## src/rtl/timer_bank.sv

```systemverilog
// Multi-channel programmable down-counter bank with a shared prescaler.
// Each channel has its own mode, reload, sticky status and a registered expiry pulse.
module timer_bank #(
    parameter int WIDTH          = 16,
    parameter int CHANNELS       = 4,
    parameter int PRESCALE_WIDTH = 8,
    localparam int CH_W          = (CHANNELS > 1) ? $clog2(CHANNELS) : 1
) (
    input  logic                      clk,
    input  logic                      reset,
    input  logic                      wr_en,
    input  logic [CH_W-1:0]           wr_ch,
    input  logic [1:0]                wr_mode,
    input  logic [WIDTH-1:0]          wr_load,
    input  logic [CHANNELS-1:0]       start,
    input  logic [PRESCALE_WIDTH-1:0] prescale,
    input  logic [CHANNELS-1:0]       irq_en,
    input  logic [CHANNELS-1:0]       irq_clear,
    output logic [CHANNELS*WIDTH-1:0] count,
    output logic [CHANNELS-1:0]       expired,
    output logic [CHANNELS-1:0]       irq_status,
    output logic                      irq
);

    typedef enum logic [1:0] {
        MODE_FREE   = 2'b00,
        MODE_CYCLIC = 2'b01,
        MODE_SINGLE = 2'b10,
        MODE_RSVD   = 2'b11
    } mode_e;

    logic [PRESCALE_WIDTH-1:0] p_q, p_d;
    logic                      tick;

    logic [WIDTH-1:0]    count_q  [CHANNELS];
    logic [WIDTH-1:0]    count_d  [CHANNELS];
    logic [WIDTH-1:0]    reload_q [CHANNELS];
    logic [WIDTH-1:0]    reload_d [CHANNELS];
    mode_e               mode_q   [CHANNELS];
    mode_e               mode_d   [CHANNELS];
    logic [CHANNELS-1:0] halted_q, halted_d;
    logic [CHANNELS-1:0] expired_q, expired_d;
    logic [CHANNELS-1:0] status_q, status_d;

    // ">=" lets a lowered divisor take effect on the very next cycle.
    always_comb begin
        tick = (p_q >= prescale);
        p_d  = tick ? '0 : p_q + PRESCALE_WIDTH'(1);
    end

    // NOTE: every next-state signal gets its hold value first, so no path leaves one unassigned (no latch).
    always_comb begin
        count_d   = count_q;
        reload_d  = reload_q;
        mode_d    = mode_q;
        halted_d  = halted_q;
        expired_d = '0;
        status_d  = status_q & ~irq_clear;
        for (int i = 0; i < CHANNELS; i++) begin
            if (wr_en && (wr_ch == CH_W'(i))) begin
                mode_d[i]   = mode_e'(wr_mode);
                reload_d[i] = wr_load;
                count_d[i]  = wr_load;
                halted_d[i] = 1'b0;
            end else if (tick && start[i] && !halted_q[i]) begin
                unique case (mode_q[i])
                    MODE_FREE: begin
                        if (count_q[i] != '0) begin
                            count_d[i] = count_q[i] - WIDTH'(1);
                        end else begin
                            count_d[i]   = '1;
                            expired_d[i] = 1'b1;
                        end
                    end
                    MODE_CYCLIC: begin
                        if (count_q[i] != '0) begin
                            count_d[i] = count_q[i] - WIDTH'(1);
                        end else begin
                            count_d[i]   = reload_q[i];
                            expired_d[i] = 1'b1;
                        end
                    end
                    MODE_SINGLE: begin
                        if (count_q[i] != '0) begin
                            count_d[i] = count_q[i] - WIDTH'(1);
                        end else begin
                            halted_d[i]  = 1'b1;
                            expired_d[i] = 1'b1;
                        end
                    end
                    default: ;
                endcase
            end
            // An expiry on the same edge as a clear keeps the flag set.
            if (expired_d[i]) begin
                status_d[i] = 1'b1;
            end
        end
    end

    // NOTE: clocked state uses non-blocking assignments so all registers update together at the edge.
    always_ff @(posedge clk or posedge reset) begin
        if (reset) begin
            p_q       <= '0;
            halted_q  <= '0;
            expired_q <= '0;
            status_q  <= '0;
            for (int i = 0; i < CHANNELS; i++) begin
                count_q[i]  <= '1;
                reload_q[i] <= '1;
                mode_q[i]   <= MODE_FREE;
            end
        end else begin
            p_q       <= p_d;
            halted_q  <= halted_d;
            expired_q <= expired_d;
            status_q  <= status_d;
            count_q   <= count_d;
            reload_q  <= reload_d;
            mode_q    <= mode_d;
        end
    end

    for (genvar g = 0; g < CHANNELS; g++) begin : g_count
        assign count[g*WIDTH +: WIDTH] = count_q[g];
    end

    assign expired    = expired_q;
    assign irq_status = status_q;
    assign irq        = |(status_q & irq_en);

endmodule

```

## config.mk

```make
export PLATFORM = ihp-sg13g2
export DESIGN_NAME = timer_bank
export DESIGN_NICKNAME = d
export VERILOG_FILES = /design/src/rtl/timer_bank.sv
export SDC_FILE = /design/constraint.sdc
export NUM_CORES = 1
export LEC_CHECK = 0
export ABC_AREA = 1
export BUFFER_PORTS_ARGS = -buffer_cell sg13g2_buf_2
export CORE_ASPECT_RATIO = 0.6
export CORE_UTILIZATION = 53
export DETAILED_ROUTE_END_ITERATION = 7
export GPL_TIMING_DRIVEN = 0
export HOLD_SLACK_MARGIN = 0.06
export PLACE_DENSITY = 0.78
export REMOVE_ABC_BUFFERS = 1
export SYNTH_ARGS = -nofsm -noshare
export SYNTH_HDL_FRONTEND = slang
export SYNTH_SLANG_ARGS = --single-unit
```

## constraint.sdc

```tcl
create_clock -name clk -period 3.35 [get_ports clk]
set_clock_uncertainty 0.15 [all_clocks]
set_input_delay 0.67 -clock clk [delete_from_list [all_inputs] [get_ports clk]]
set_output_delay 0.67 -clock clk [all_outputs]
set_load 0.01 [all_outputs]
```

After elaboration in Yosys (flattened, before gate mapping) --
Index checks and enable logic that the tools add are counted. Widths: inputs -> output; s select.
Operators by class: add/subtract/negate cells 5, $lt $le $gt $ge 1, equal/unequal tests 19, multiplexer cells 61, bitwise gates (word level) 3, reductions and logical operators 50
Operators with widths (count):
- $mux 16 | 20
- $pmux 16 s3 | 4
- $reduce_bool 16->1 | 4
- $sub 16x1->16 const B | 4
- $mux 1 | 36
- $reduce_and 3->1 | 8
- $reduce_bool 2->1 | 8
- $reduce_bool 4->1 | 4
- $eq 2x2->1 const B | 6
- $logic_and 1x1->1 | 12
- $ne 3x3->1 const B | 4
- $reduce_or 3->1 | 4
- $eq 2x1->1 const B | 5
- $logic_not 2->1 | 5
- $add 8x1->8 const B | 1
- $and 4x4->4 | 2
- $ge 8x8->1 | 1
- $mux 8 | 1
- $ne 2x2->1 const B | 4
- $logic_not 1->1 | 4
- $not 4->4 | 1
- $reduce_or 4->1 | 1
Storage, ports and cells: register bits 156, input port bits 43, output and inout bits 73, word-level logic and storage cells 158

Logic depth before layout (Yosys ltp) --
Gate-level depths: netlist (run 1).
depth after elaboration 6, gate-level depth with buffers 17, gate-level depth less buffers 15

Least setup slack after synthesis (run 1) --
OpenSTA, ideal clock, no wires.
path type input-to-reg, from input prescale[0], to register count_q (netlist bit count[16]), setup time 0.118 ns, arrival time 1.758 ns, required time 3.082 ns, slack 1.324 ns, stages 16, path buffers 3, cells stage by stage inv_1 > o21ai_1 > nand3_1 > nand2_1 > nand2_1 > a22oi_1 > o21ai_1 > nand2_1 > buf_1 > nor3_1 > nand2_2 > nand2_2 > buf_4 > buf_8 > nand3_1 > nand2_1
On the way: word-level cells in the longest chain between the ends 5
Ends and longest elaborated chain:
- start: declaration | line 16 | input logic [PRESCALE_WIDTH-1:0] prescale,
- $ge 8x8->1 | line 47 | tick = (p_q >= prescale);
- $logic_and 1x1->1 (2 in series) | line 65 | end else if (tick && start[i] && !halted_q[i]) begin
- $reduce_bool 2->1 (no source line)
- $reduce_and 3->1 (no source line)
- end signal: assignment | line 118 | count_q <= count_d;
- end: declaration | line 35 | logic [WIDTH-1:0] count_q [CHANNELS];
No other way between the ends. A chain may end at the register's enable or synchronous reset.

Final worst setup path (run 1) --
from register count_q (netlist bit count[16]), to register count_q (netlist bit count[26])
On the way: word-level cells in the longest chain between the ends 5, elaborated cells between the ends (all ways) 10, those cells by class add/sub (1); eq/ne (1); mux (6); reduce/logical (2)
Ends and longest elaborated chain:
- $sub 16x1->16 / $reduce_bool 16->1 (equally long branches)
- $mux 16, on equally long branches | line 84, 68, 76
- $pmux 16 s3 | line 66 | unique case (mode_q[i])
- $mux 16 | line 65
- $mux 16 | line 60 | if (wr_en && (wr_ch == CH_W'(i))) begin
Several ways; a longest one is shown, not always the timed one. The select of a mux whose other input is x is not followed.

==> results of run 1 <==
final timing paths:
| check | startpoint | to | slack, ns | depth (start not counted) |
|---|---|---|---|---|
| setup / recovery | count[16] | count[26] | 0.42 | 17 |
| hold / removal | reload_q[42] | reload_q[42] | 0.14 | 2 |
| setup reg to reg | count[16] | count[26] | 0.42 | 17 |
| hold reg to reg | reload_q[42] | reload_q[42] | 0.14 | 2 |
| max in group asynchronous | reset | reload_q[24] | 1.85 | 5 |
| min in group asynchronous | reset | reload_q[30] | 0.58 | 3 |
critical path: cells and delay by family (launching register included):
kind,cells,cell delay (ns)
buf+inv,6,0.99
simple gates,10,1.38
flops,1,0.23
compound gates,1,0.04
synthesized netlist by cell type:
cell type          n  share of area
sg13g2_nor2_1    127          0.059
sg13g2_inv_2       4         0.0019
sg13g2_a22oi_1    19          0.013
sg13g2_o21ai_1    74          0.043
sg13g2_and3_1      1        0.00081
sg13g2_buf_8       8          0.012
sg13g2_a21oi_1   112          0.065
sg13g2_nor3_1     20          0.012
sg13g2_and2_1      3         0.0017
sg13g2_nand4_1    35          0.024
sg13g2_xnor2_1     9         0.0083
sg13g2_nand2b_2    3         0.0028
sg13g2_nor4_1      2         0.0014
sg13g2_xor2_1      1        0.00093
sg13g2_nand3_1    78          0.045
sg13g2_inv_4       1        0.00069
sg13g2_nor3_2     10          0.010
sg13g2_inv_1     180          0.063
sg13g2_nand2_1   182          0.084
sg13g2_dfrbpq_1  156           0.49
sg13g2_mux2_1      1         0.0012
sg13g2_a21o_1      2         0.0016
sg13g2_nor2b_1     2         0.0012
sg13g2_buf_1      30          0.014
sg13g2_nand2_2    30          0.021
sg13g2_nand2b_1   20          0.012
sg13g2_buf_2       6         0.0035
sg13g2_nor2_2      4         0.0028
sg13g2_buf_4       8         0.0074
sequential cells by signal, summed over array words and instances, names as in the netlist:
signal and count:
expired 4, p_q 8, reload_q 64, mode_q 8, count 64, halted_q 4, irq_status 4
metal layers:
layer,track usage,vias up,part of all wire
Metal2,0.2452,3668,0.48
Metal1,-,4207,-
Metal4,0.002811,2,0.029
Metal3,0.1906,194,0.49
Metal5,0,-,0.00020
logic make-up after synthesis:
family / share of synthesized area
compound gates: 0.1224
xor+xnor: 0.009262
buf+inv: 0.1019
flops: 0.4876
mux: 0.001158
simple gates: 0.2776
power breakdown:
part | total, mW | switching (mW) | internal [mW]
combinational | 1.58 | 0.958 | 0.625
sequential | 3.38 | 0.222 | 3.16
clock | 2.07 | 0.655 | 1.42
stage by stage:
stage | instance area [µm²] | setup WS [ns] | hold WS [ns]
floorplan | 15100 | -0.3341 | 0.1107
global placement | 16140 | -1.498 | 0.1267
detailed placement | 16910 | 0.2523 | 0.1286
CTS | 18430 | 0.2271 | 0.1377
global route | 18460 | 0.1162 | 0.1507
finish | 18460 | 0.4243 | 0.1373
cell type report:
class	count	area (µm²)
Clock buffer	49	1504
Sequential cell	156	7642
Timing Repair Buffer	223	1834
Clock inverter	4	21.77
Fill cell	1423	9983
Inverter	185	1020
Multi-Input combinational cell	735	6434
repair_timing:
item | in CTS | in global routing
resized for setup | 0 | 0
hold endpoints to repair | 0 | 0
setup buffers | 0 | 2
setup endpoints to repair | 0 | 5
hold buffers | 0 | 0
==> flow_summary.rst, run 1 <==
.. list-table::
   :header-rows: 1

   * - Metric
     - Value
   * - Cell row count
     - 34
   * - Startpoint type of the worst setup path
     - flip-flop
   * - Aggregate global-route resource usage
     - 0.1084
   * - 1st-iter DRT viols
     - ~380
   * - First-pass GRT wire length
     - roughly 55,000 µm
   * - Post-Layout Cell Count
     - between 1,000 and 1,500
   * - Crit-path most repeated cell
     - sg13g2_buf_1
   * - Fraction of final layout cells with drive strength greater than 1
     - 0.1605
   * - Total congestion overflow after global routing
     - 0
   * - Metal4 routed WL
     - approximately 1000 µm
   * - Setup repair after global routing missed its margin
     - false
   * - Worst slew margin
     - 0.8258
   * - Leakage power
     - 743.5 nW
   * - Total negative setup slack
     - 0 ns
   * - Number of max-fanout violations in the final report
     - 1
   * - Highest clock rate
     - between 300 and 400 MHz
   * - Post-synthesis sequential area ratio
     - 0.4876
   * - Cell area after synthesis
     - ~16,000 µm²
   * - Fin crit period
     - between 2 and 3 ns
   * - Top library cells by usage in the layout, fill and taps aside
     - sg13g2_inv_1 (184), sg13g2_nand2_1 (182), sg13g2_dfrbpq_1 (156), sg13g2_nor2_1 (127), sg13g2_buf_2 (115)
   * - Ordered list of cells on the worst path
     - nand2_2, nor3_2, nand4_1, buf_4, nor3_2, nand4_1, nor3_2, buf_1, buf_1, nand4_1, nand2_2, nand2_2, buf_1, buf_1, buf_1, nor2_1, a21oi_1
   * - Average wire length per cell after detail routing
     - roughly 26 µm
   * - CTS max path bufs
     - 3
   * - Finished Core Util
     - 0.6490
   * - Final cycle utilization of the critical path
     - 0.8734
   * - Vertical die dimension
     - around 170 µm
   * - Tightest Pin Transition
     - 0.4367 ns
   * - Number of antenna violations at the first check in global routing
     - 0
   * - Final setup violation count
     - 0
   * - Result of the run
     - finished with violations
   * - Gpl congestion
     - slightly below 0.5
   * - WL Metal3
     - 17,300 µm
   * - Number of cells produced by synthesis
     - roughly 1,100
   * - Residual DRC count
     - 0
   * - Worst endpoint required time
     - between 3 and 4 ns
   * - Overall power
     - 7.036 mW
   * - Violations in the final reports
     - max-fanout violations
   * - Ant. Diodes
     - 0
   * - Mean area per synthesized cell
     - around 14 µm²
   * - Clock tree from TritonCTS
     - built
   * - Fin. max-slew vios
     - 0
   * - Number of placed instances, taps included
     - between 1,000 and 1,500
   * - CP max FO
     - 8
   * - Critical Path Slowest Stage Cell
     - sg13g2_nand4_1
   * - Maximum number of pins on one net before global-route repair
     - 17
   * - Initial Util
     - 0.5511
   * - I/O pin total
     - approximately 120
   * - Worst vdd rail ir drop
     - about 4.4 mV
   * - Vias in the first global route
     - ~8,200
   * - Critical Path AT
     - between 3 and 4 ns
   * - Synth unique cells
     - 29
   * - Synthesis warning total
     - 1
   * - DIE AREA
     - between 40,000 and 50,000 µm²
   * - Core box area
     - approximately 28,000 µm²
   * - DP Wirelength
     - roughly 28,000 µm
   * - Slowest stage delay, CP
     - about 0.31 ns
   * - Htree depth
     - 5
   * - Die X
     - about 260 µm
   * - Sinks on the clock net
     - between 150 and 200
   * - Hold Violations, Final
     - 0
   * - Number of vias per cell
     - 5.970
   * - Worst setup EP type
     - flip-flop
   * - Metal2 wire length
     - 17,130 µm
   * - Clock Pin Slew Worst Setup and Hold Paths
     - approximately 0.03 ns
   * - Clk root buf
     - sg13g2_buf_8
   * - Antenna-violating nets left
     - 0
   * - Synthesis-to-layout area growth
     - 17.76%
   * - Number of maximum-capacitance violations
     - 0
   * - Power per standard cell area
     - around 380 nW/µm²
   * - Most frequent standard cell in the layout excluding fill and tap cells
     - sg13g2_inv_1
   * - Port Buf Inserts
     - roughly 120
   * - DR vias
     - 8,071
   * - Tap cell instance count
     - 0
   * - TritonRoute pass-1 iters
     - 5
   * - Net count of the finished layout
     - ~1,400
   * - Clock latency reported for the late side of the worst-skew pair
     - 0.37 ns
   * - CP Class
     - flip-flop to flip-flop
   * - Number of storage elements in the synthesis netlist
     - between 150 and 200
   * - Cts bufs inserted
     - 49
   * - WL final
     - between 30,000 and 40,000 µm
   * - Min-Delay Path Class
     - flip-flop to flip-flop
Note: power is estimated with default switching activity, not from simulation.
==> run 2, diff against run 1 <==
BUFFER_PORTS_ARGS = not set   (was -buffer_cell sg13g2_buf_2)
CORE_UTILIZATION = 57   (was 53)
DONT_BUFFER_PORTS = 1   (was not set)
PLACE_DENSITY = 0.77   (was 0.78)
==> flow_summary.rst, run 2 (synthesis results as in run 1) <==
.. list-table::
   :header-rows: 1

   * - Metric
     - Value
   * - Result of the run
     - finished with violations
   * - Violations in the final reports
     - max-fanout violations
   * - Clk root buf
     - sg13g2_buf_8
   * - Tightest Pin Transition
     - 0.3458 ns (-0.09095 ns)
   * - Worst endpoint required time
     - 3.44 ns (about the same)
   * - Vias in the first global route
     - 7,910 (-3.3%)
   * - Power per standard cell area
     - 390.7 nW/µm² (+2.5%)
   * - Ant. Diodes
     - 0 (unchanged)
   * - CTS max path bufs
     - 3 (unchanged)
   * - Number of maximum-capacitance violations
     - 0 (unchanged)
   * - Cts bufs inserted
     - 49 (unchanged)
   * - Fin. max-slew vios
     - 0 (unchanged)
   * - Area after detailed placement
     - 15,870 µm² (-6.2%)
   * - Fin crit period
     - 2.962 ns (+0.03621 ns)
   * - Maximum number of pins on one net before global-route repair
     - 17 (unchanged)
   * - Overall power
     - 6.803 mW (-3.3%)
   * - Worst reg2reg path endpoint
     - count[23]
   * - Final cycle utilization of the critical path
     - 0.8842 (+0.01081)
   * - Clock Pin Slew Worst Setup and Hold Paths
     - 0.03 ns (about the same)
   * - DIE AREA
     - 40,710 µm² (-5.8%)
   * - Number of placed instances, taps included
     - 1,182 (-8.9%)
   * - Clock latency reported for the late side of the worst-skew pair
     - 0.37 ns (about the same)
   * - TritonRoute pass-1 iters
     - 5 (unchanged)
   * - Core box area
     - 26,640 µm² (-6.3%)
   * - Worst slew margin
     - 0.8621 (+0.03627)
   * - Start point of the worst hold path
     - reload_q[47]
   * - CP Class
     - flip-flop to flip-flop
   * - Final setup violation count
     - 0 (unchanged)
   * - Initial Util
     - 0.5882 (+0.03712)
   * - Count of cells along the worst hold path
     - 2 (unchanged)
   * - 1st-iter DRT viols
     - 504 (+31%)
   * - Combinational share of power
     - 0.200 (-0.025)
   * - CP max FO
     - 8 (unchanged)
   * - Highest clock rate
     - 337.6 MHz (-1.2%)
   * - Antenna-violating nets left
     - 0 (unchanged)
   * - Average wire length per cell after detail routing
     - 27.93 µm (+6.5%)
   * - Worst R2R Path Depth
     - 16 (-1)
   * - Sequential share of power
     - 0.497 (+0.017)
   * - Tap cell instance count
     - 0 (unchanged)
   * - Worst vdd rail ir drop
     - 4.739 mV (+7.7%)
   * - Critical Path AT
     - 3.05 ns (+0.04 ns)
   * - Hold Violations, Final
     - 0 (unchanged)
   * - WL final
     - 34,550 µm (-2.6%)
   * - Sinks on the clock net
     - 156 (unchanged)
   * - Die X
     - 249.1 µm (-3.1%)
   * - Clock tree from TritonCTS
     - built
   * - Sw frac
     - 0.2600 (-0.0007400)
   * - DR vias
     - 7,839 (-2.9%)
   * - Startpoint of the worst register-to-register path
     - count[16]
   * - Fraction of final layout cells with drive strength greater than 1
     - 0.08246 (-0.07805)
   * - I/O pin total
     - 116 (unchanged)
   * - Slack of the worst reg-to-reg path
     - 0.39 ns (-0.04 ns)
   * - Number of max-fanout violations in the final report
     - 1 (unchanged)
   * - Htree depth
     - 5 (unchanged)
   * - First-pass GRT wire length
     - 53,690 µm (-2.2%)
   * - Vertical die dimension
     - 163.4 µm (-2.8%)
   * - Startpoint type of the worst setup path
     - flip-flop
   * - Leakage power
     - 675.1 nW (-9.2%)
   * - Post-Layout Cell Count
     - 1,237 (-8.5%)
   * - Worst setup EP type
     - flip-flop
   * - Min-Delay Path Class
     - flip-flop to flip-flop
   * - Cell area after layout
     - 17,410 µm² (-5.7%)
   * - Gpl congestion
     - 0.5082 (+3.4%)
   * - Cell row count
     - 33 (-2.9%)
   * - Power spent charging and discharging nets
     - 1.769 mW (-3.6%)
   * - Clock network fraction of total power
     - 0.303 (+0.008)
   * - Net count of the finished layout
     - 1,278 (-8.3%)
   * - DP Wirelength
     - 26,800 µm (-3.4%)
   * - Port Buf Inserts
     - 0 (-100%)
   * - Worst Hold Path EP
     - reload_q[47]
   * - Synthesis-to-layout area growth
     - 11.10%
   * - Internal portion of total power
     - 5.033 mW (-3.2%)
   * - Post-cts repair resize count
     - 0 (unchanged)
   * - Total congestion overflow after global routing
     - 0 (unchanged)
   * - Setup repair after global routing missed its margin
     - false
   * - Top library cells by usage in the layout, fill and taps aside
     - sg13g2_inv_1 (184), sg13g2_nand2_1 (182), sg13g2_dfrbpq_1 (156), sg13g2_nor2_1 (127), sg13g2_a21oi_1 (112)
   * - Aggregate global-route resource usage
     - 0.1141 (+0.005641)
   * - Most frequent standard cell in the layout excluding fill and tap cells
     - sg13g2_inv_1
   * - Number of vias per cell
     - 6.337 (+6.2%)
   * - Residual DRC count
     - 0 (unchanged)
   * - Number of antenna violations at the first check in global routing
     - 0 (unchanged)
[run 2: area by class of cell]
cell class | instances | area (µm²)
Clock buffer | 49 | 1504
Inverter | 185 | 1020
Sequential cell | 156 | 7642
Multi-Input combinational cell | 735 | 6434
Timing Repair Buffer | 108 | 791.1
Fill cell | 1357 | 9232
Clock inverter | 4 | 21.77
[run 2: per-layer routing]
| layer | vias up | share of wire | wire, µm | GRT usage |
|---|---|---|---|---|
| Metal3 | 199 | 0.50 | 17130 | 0.2021 |
| Metal1 | 3974 | - | - | - |
| Metal5 | - | 0 | 0 | 0 |
| Metal4 | 0 | 0.031 | 1085 | 0 |
| Metal2 | 3666 | 0.47 | 16340 | 0.2596 |
[run 2: worst max-delay path, cell delays in order (launching register included)]
cell and delay [ns]:
sg13g2_dfrbpq_1 0.24, sg13g2_nand2_2 0.10, sg13g2_nor3_2 0.18, sg13g2_nand4_1 0.16, sg13g2_buf_4 0.12, sg13g2_nor3_2 0.10, sg13g2_nand4_1 0.29, sg13g2_nor3_2 0.28
sg13g2_buf_1 0.24, sg13g2_nand4_1 0.15, sg13g2_nand2_2 0.12, sg13g2_nand2_2 0.06, sg13g2_buf_1 0.14, sg13g2_buf_1 0.18, sg13g2_buf_1 0.18, sg13g2_nor2_1 0.10
sg13g2_a21oi_1 0.05
[run 2: worst max path at each step]
| stage | startpoint | to | slack, ns |
|---|---|---|---|
| final | count[16] | count[23] | 0.39 |
| after global routing | count[16] | count[23] | 0.08 |
| after CTS | count[16] | count[23] | 0.20 |
| after detailed placement | count[16] | count[23] | 0.24 |
| after global placement | reset | reload_q[33] | -1.42 |
| after floorplan | reset | count[0] | -0.33 |
[run 2: power groups by stage]
stage	logic (mW)	clock network (mW)	registers (mW)
floorplan	0.984	0	3.37
global placement	1.23	0	3.43
detailed placement	1.34	0	3.40
CTS	1.36	2.06	3.38
global route	1.54	2.16	3.43
finish	1.36	2.06	3.38
[run 2: per-stage QoR]
step	worst slack [ns]	hold WS (ns)	util	TNS (ns)
after detailed placement	0.2376	0.1284	0.5954	0
after global placement	-1.417	0.1242	0.5666	-250.16
after floorplan	-0.3341	0.1107	-	-52.12
after CTS	0.1972	0.1362	0.6527	0
final	0.3880	0.1371	0.6535	0
after global routing	0.08128	0.1515	0.6535	0
[run 2: repair_timing]
item,4_1_cts,5_1_grt
hold buffers,0,0
setup buffers,0,2
endpoints found under the setup margin,0,5
==> run 3, diff against run 2 <==
CELL_PAD_IN_SITES_DETAIL_PLACEMENT = 2   (was not set)
CELL_PAD_IN_SITES_GLOBAL_PLACEMENT = 2   (was not set)
CORE_UTILIZATION = 36   (was 57)
==> flow_summary.rst, run 3 (synthesis results as in run 1) <==
.. list-table::
   :header-rows: 1

   * - Metric
     - Value
   * - Tap cell instance count
     - 0 (unchanged)
   * - Htree depth
     - 5 (unchanged)
   * - Number of antenna violations at the first check in global routing
     - 0 (unchanged)
   * - Min-Delay Path Class
     - flip-flop to flip-flop
   * - Synthesis-to-layout area growth
     - 11.19% (about the same)
   * - Start point of the worst hold path
     - reload_q[37]
   * - Residual DRC count
     - 0 (unchanged)
   * - Startpoint type of the worst setup path
     - flip-flop
   * - Final setup violation count
     - 0 (unchanged)
   * - Hold Violations, Final
     - 0 (unchanged)
   * - Final cycle utilization of the critical path
     - 0.9146 (+0.03041)
   * - Setup slack of the critical path after layout
     - 0.2862 ns (-0.1019 ns)
   * - Combinational share of power
     - 0.203 (+0.003)
   * - Post-Layout Cell Count
     - 1,239 (+0.16%)
   * - Worst setup EP type
     - flip-flop
   * - Critical Path AT
     - 3.16 ns (+0.11 ns)
   * - Sinks on the clock net
     - 156 (unchanged)
   * - Leakage power
     - 1629 nW (+140%)
   * - Startpoint of the worst register-to-register path
     - count[16]
   * - Total negative setup slack
     - 0 ns (unchanged)
   * - Worst endpoint required time
     - 3.44 ns (about the same)
   * - Number of max-fanout violations in the final report
     - 1 (unchanged)
   * - Power per standard cell area
     - 394.3 nW/µm² (+0.93%)
   * - CP max FO
     - 8 (unchanged)
   * - Slowest stage delay, CP
     - 0.36 ns (+0.07 ns)
   * - Total congestion overflow after global routing
     - 0 (unchanged)
   * - Fin crit period
     - 3.064 ns (+0.1019 ns)
   * - Top library cells by usage in the layout, fill and taps aside
     - sg13g2_inv_1 (184), sg13g2_nand2_1 (182), sg13g2_dfrbpq_1 (156), sg13g2_nor2_1 (127), sg13g2_a21oi_1 (112)
   * - Power spent charging and discharging nets
     - 1.836 mW (+3.8%)
   * - Vias in the first global route
     - 8,625 (+9.0%)
   * - Antenna-violating nets left
     - 0 (unchanged)
   * - Gpl congestion
     - 0.5002 (-1.6%)
   * - Cell row count
     - 42 (+27%)
   * - DIE AREA
     - 59,850 µm² (+47%)
   * - Core box area
     - 42,670 µm² (+60%)
   * - Net count of the finished layout
     - 1,280 (+0.16%)
   * - Tightest Pin Transition
     - 0.4844 ns (+0.1386 ns)
   * - Buffering stage count on the worst path with inverters included
     - 4 (-1)
   * - 1st-iter DRT viols
     - 273 (-46%)
   * - First-pass GRT wire length
     - 63,510 µm (+18%)
   * - WL final
     - 41,020 µm (+19%)
   * - Clock tree from TritonCTS
     - built
   * - Maximum number of pins on one net before global-route repair
     - 17 (unchanged)
   * - Ordered list of cells on the worst path
     - nand2_2, nor3_2, nand4_1, nor3_2, nand4_1, buf_4, nor3_2, buf_1, nand4_1, nand2_2, nand2_2, buf_1, buf_1, nor2_1, a21oi_1
   * - Port Buf Inserts
     - 0 (unchanged)
   * - Clock latency reported for the late side of the worst-skew pair
     - 0.37 ns (about the same)
   * - Worst vdd rail ir drop
     - 12.71 mV (+170%)
   * - Number of placed instances, taps included
     - 1,184 (+0.17%)
   * - Clock Pin Slew Worst Setup and Hold Paths
     - 0.03 ns (about the same)
   * - DR vias
     - 7,725 (-1.5%)
   * - Finished Core Util
     - 0.4084 (-0.2451)
   * - TritonRoute pass-1 iters
     - 4 (-1)
   * - Clock network fraction of total power
     - 0.304 (about the same)
   * - Number of vias per cell
     - 6.235 (-1.6%)
   * - CTS max path bufs
     - 3 (unchanged)
   * - Aggregate global-route resource usage
     - 0.09158 (-0.02247)
   * - Result of the run
     - finished with violations
   * - Source of the critical timing path
     - count[16]
   * - Worst slew margin
     - 0.8068 (-0.05527)
   * - WL Metal3
     - 20,490 µm (+20%)
   * - Number of maximum-capacitance violations
     - 0 (unchanged)
   * - Highest clock rate
     - 326.4 MHz (-3.3%)
   * - CP Class
     - flip-flop to flip-flop
   * - Violations in the final reports
     - max-fanout violations
   * - DP Worst Slack
     - 0.01947 ns (-0.2181 ns)
   * - Initial Util
     - 0.3673 (-0.2210)
   * - Internal portion of total power
     - 5.035 mW (about the same)
   * - Setup repair after global routing missed its margin
     - false
   * - Slack of the worst reg-to-reg path
     - 0.29 ns (-0.10 ns)
   * - Cell class contributing the biggest share of worst-path delay
     - simple AND/OR/NAND/NOR gates
   * - Sequential share of power
     - 0.494 (-0.003)
   * - Overall power
     - 6.872 mW (+1.0%)
   * - Critical Path Slowest Stage Cell
     - sg13g2_nand4_1
   * - Most frequent standard cell in the layout excluding fill and tap cells
     - sg13g2_inv_1
   * - Fin. max-slew vios
     - 0 (unchanged)
   * - Metal4 routed WL
     - 402 µm (-63%)
   * - Cts bufs inserted
     - 49 (unchanged)
   * - Fraction of final layout cells with drive strength greater than 1
     - 0.08232 (-0.0001331)
   * - Ant. Diodes
     - 0 (unchanged)
   * - Area occupied by multi-input gates
     - 6434 µm² (unchanged)
   * - DP Wirelength
     - 32,320 µm (+21%)
   * - Sw frac
     - 0.2671 (+0.007065)
   * - Clk root buf
     - sg13g2_buf_8
   * - Average wire length per cell after detail routing
     - 33.11 µm (+19%)
   * - Metal2 wire length
     - 20,130 µm (+23%)
   * - Reg area
     - 7642 µm² (unchanged)
   * - Die X
     - 304.4 µm (+22%)
   * - Post-cts repair resize count
     - 0 (unchanged)
   * - Fill count
     - 2,924 (+120%)
   * - Vertical die dimension
     - 196.6 µm (+20%)
   * - I/O pin total
     - 116 (unchanged)
## run 3: cell types whose count changed in the layout (fill, tap and decap cells not counted), sizes merged
cell / delta
buf: +2
## run 3: layout make-up
| cell class | instances | share of cell area |
|---|---|---|
| inverters | 185 | 0.05851 |
| clock buffers | 49 | 0.08631 |
| clock inverters | 4 | 0.001249 |
| repair buffers | 110 | 0.04623 |
| multi-input cells | 735 | 0.3692 |
| flip-flops and latches | 156 | 0.4385 |
## run 3: tightest hold or removal path: stages (launching register included)
cell and delay, ns:
sg13g2_dfrbpq_1 0.17, sg13g2_inv_1 0.03, sg13g2_a21oi_1 0.05
## run 3: final timing paths
check                           endpoint  cells after the start
max reg2reg                    count[24]                     15
min reg2reg                 reload_q[37]                      2
max                            count[24]                     15
min in group asynchronous   reload_q[61]                      3
max in group asynchronous  irq_status[0]                      5
min                         reload_q[37]                      2
## run 3: power by group through the flow
stage	clock (mW)	combinational [mW]	sequential (mW)
floorplan	0	0.984	3.37
global placement	0	1.27	3.45
detailed placement	0	1.41	3.41
CTS	2.11	1.42	3.39
global route	2.20	1.59	3.43
finish	2.09	1.39	3.39
## run 3: through the flow
stage,instance area [µm²],hold slack (ns)
floorplan,15100,0.1107
global route,17430,0.1538
CTS,17430,0.1415
finish,17430,0.1413
detailed placement,15880,0.1336
global placement,15100,0.1225
## run 3: timing repair
action	4_1_cts	5_1_grt
endpoints found under the setup margin	1	0
hold buffers	0	0
setup buffers	2	0
## run 3: layer usage
layer   global-route usage  share of wire  up-vias
Metal2              0.2047           0.49     3675
Metal3              0.1650           0.50       64
Metal4                   0         0.0098        0
Metal1                   -              -     3986
Metal5                   0              0        -
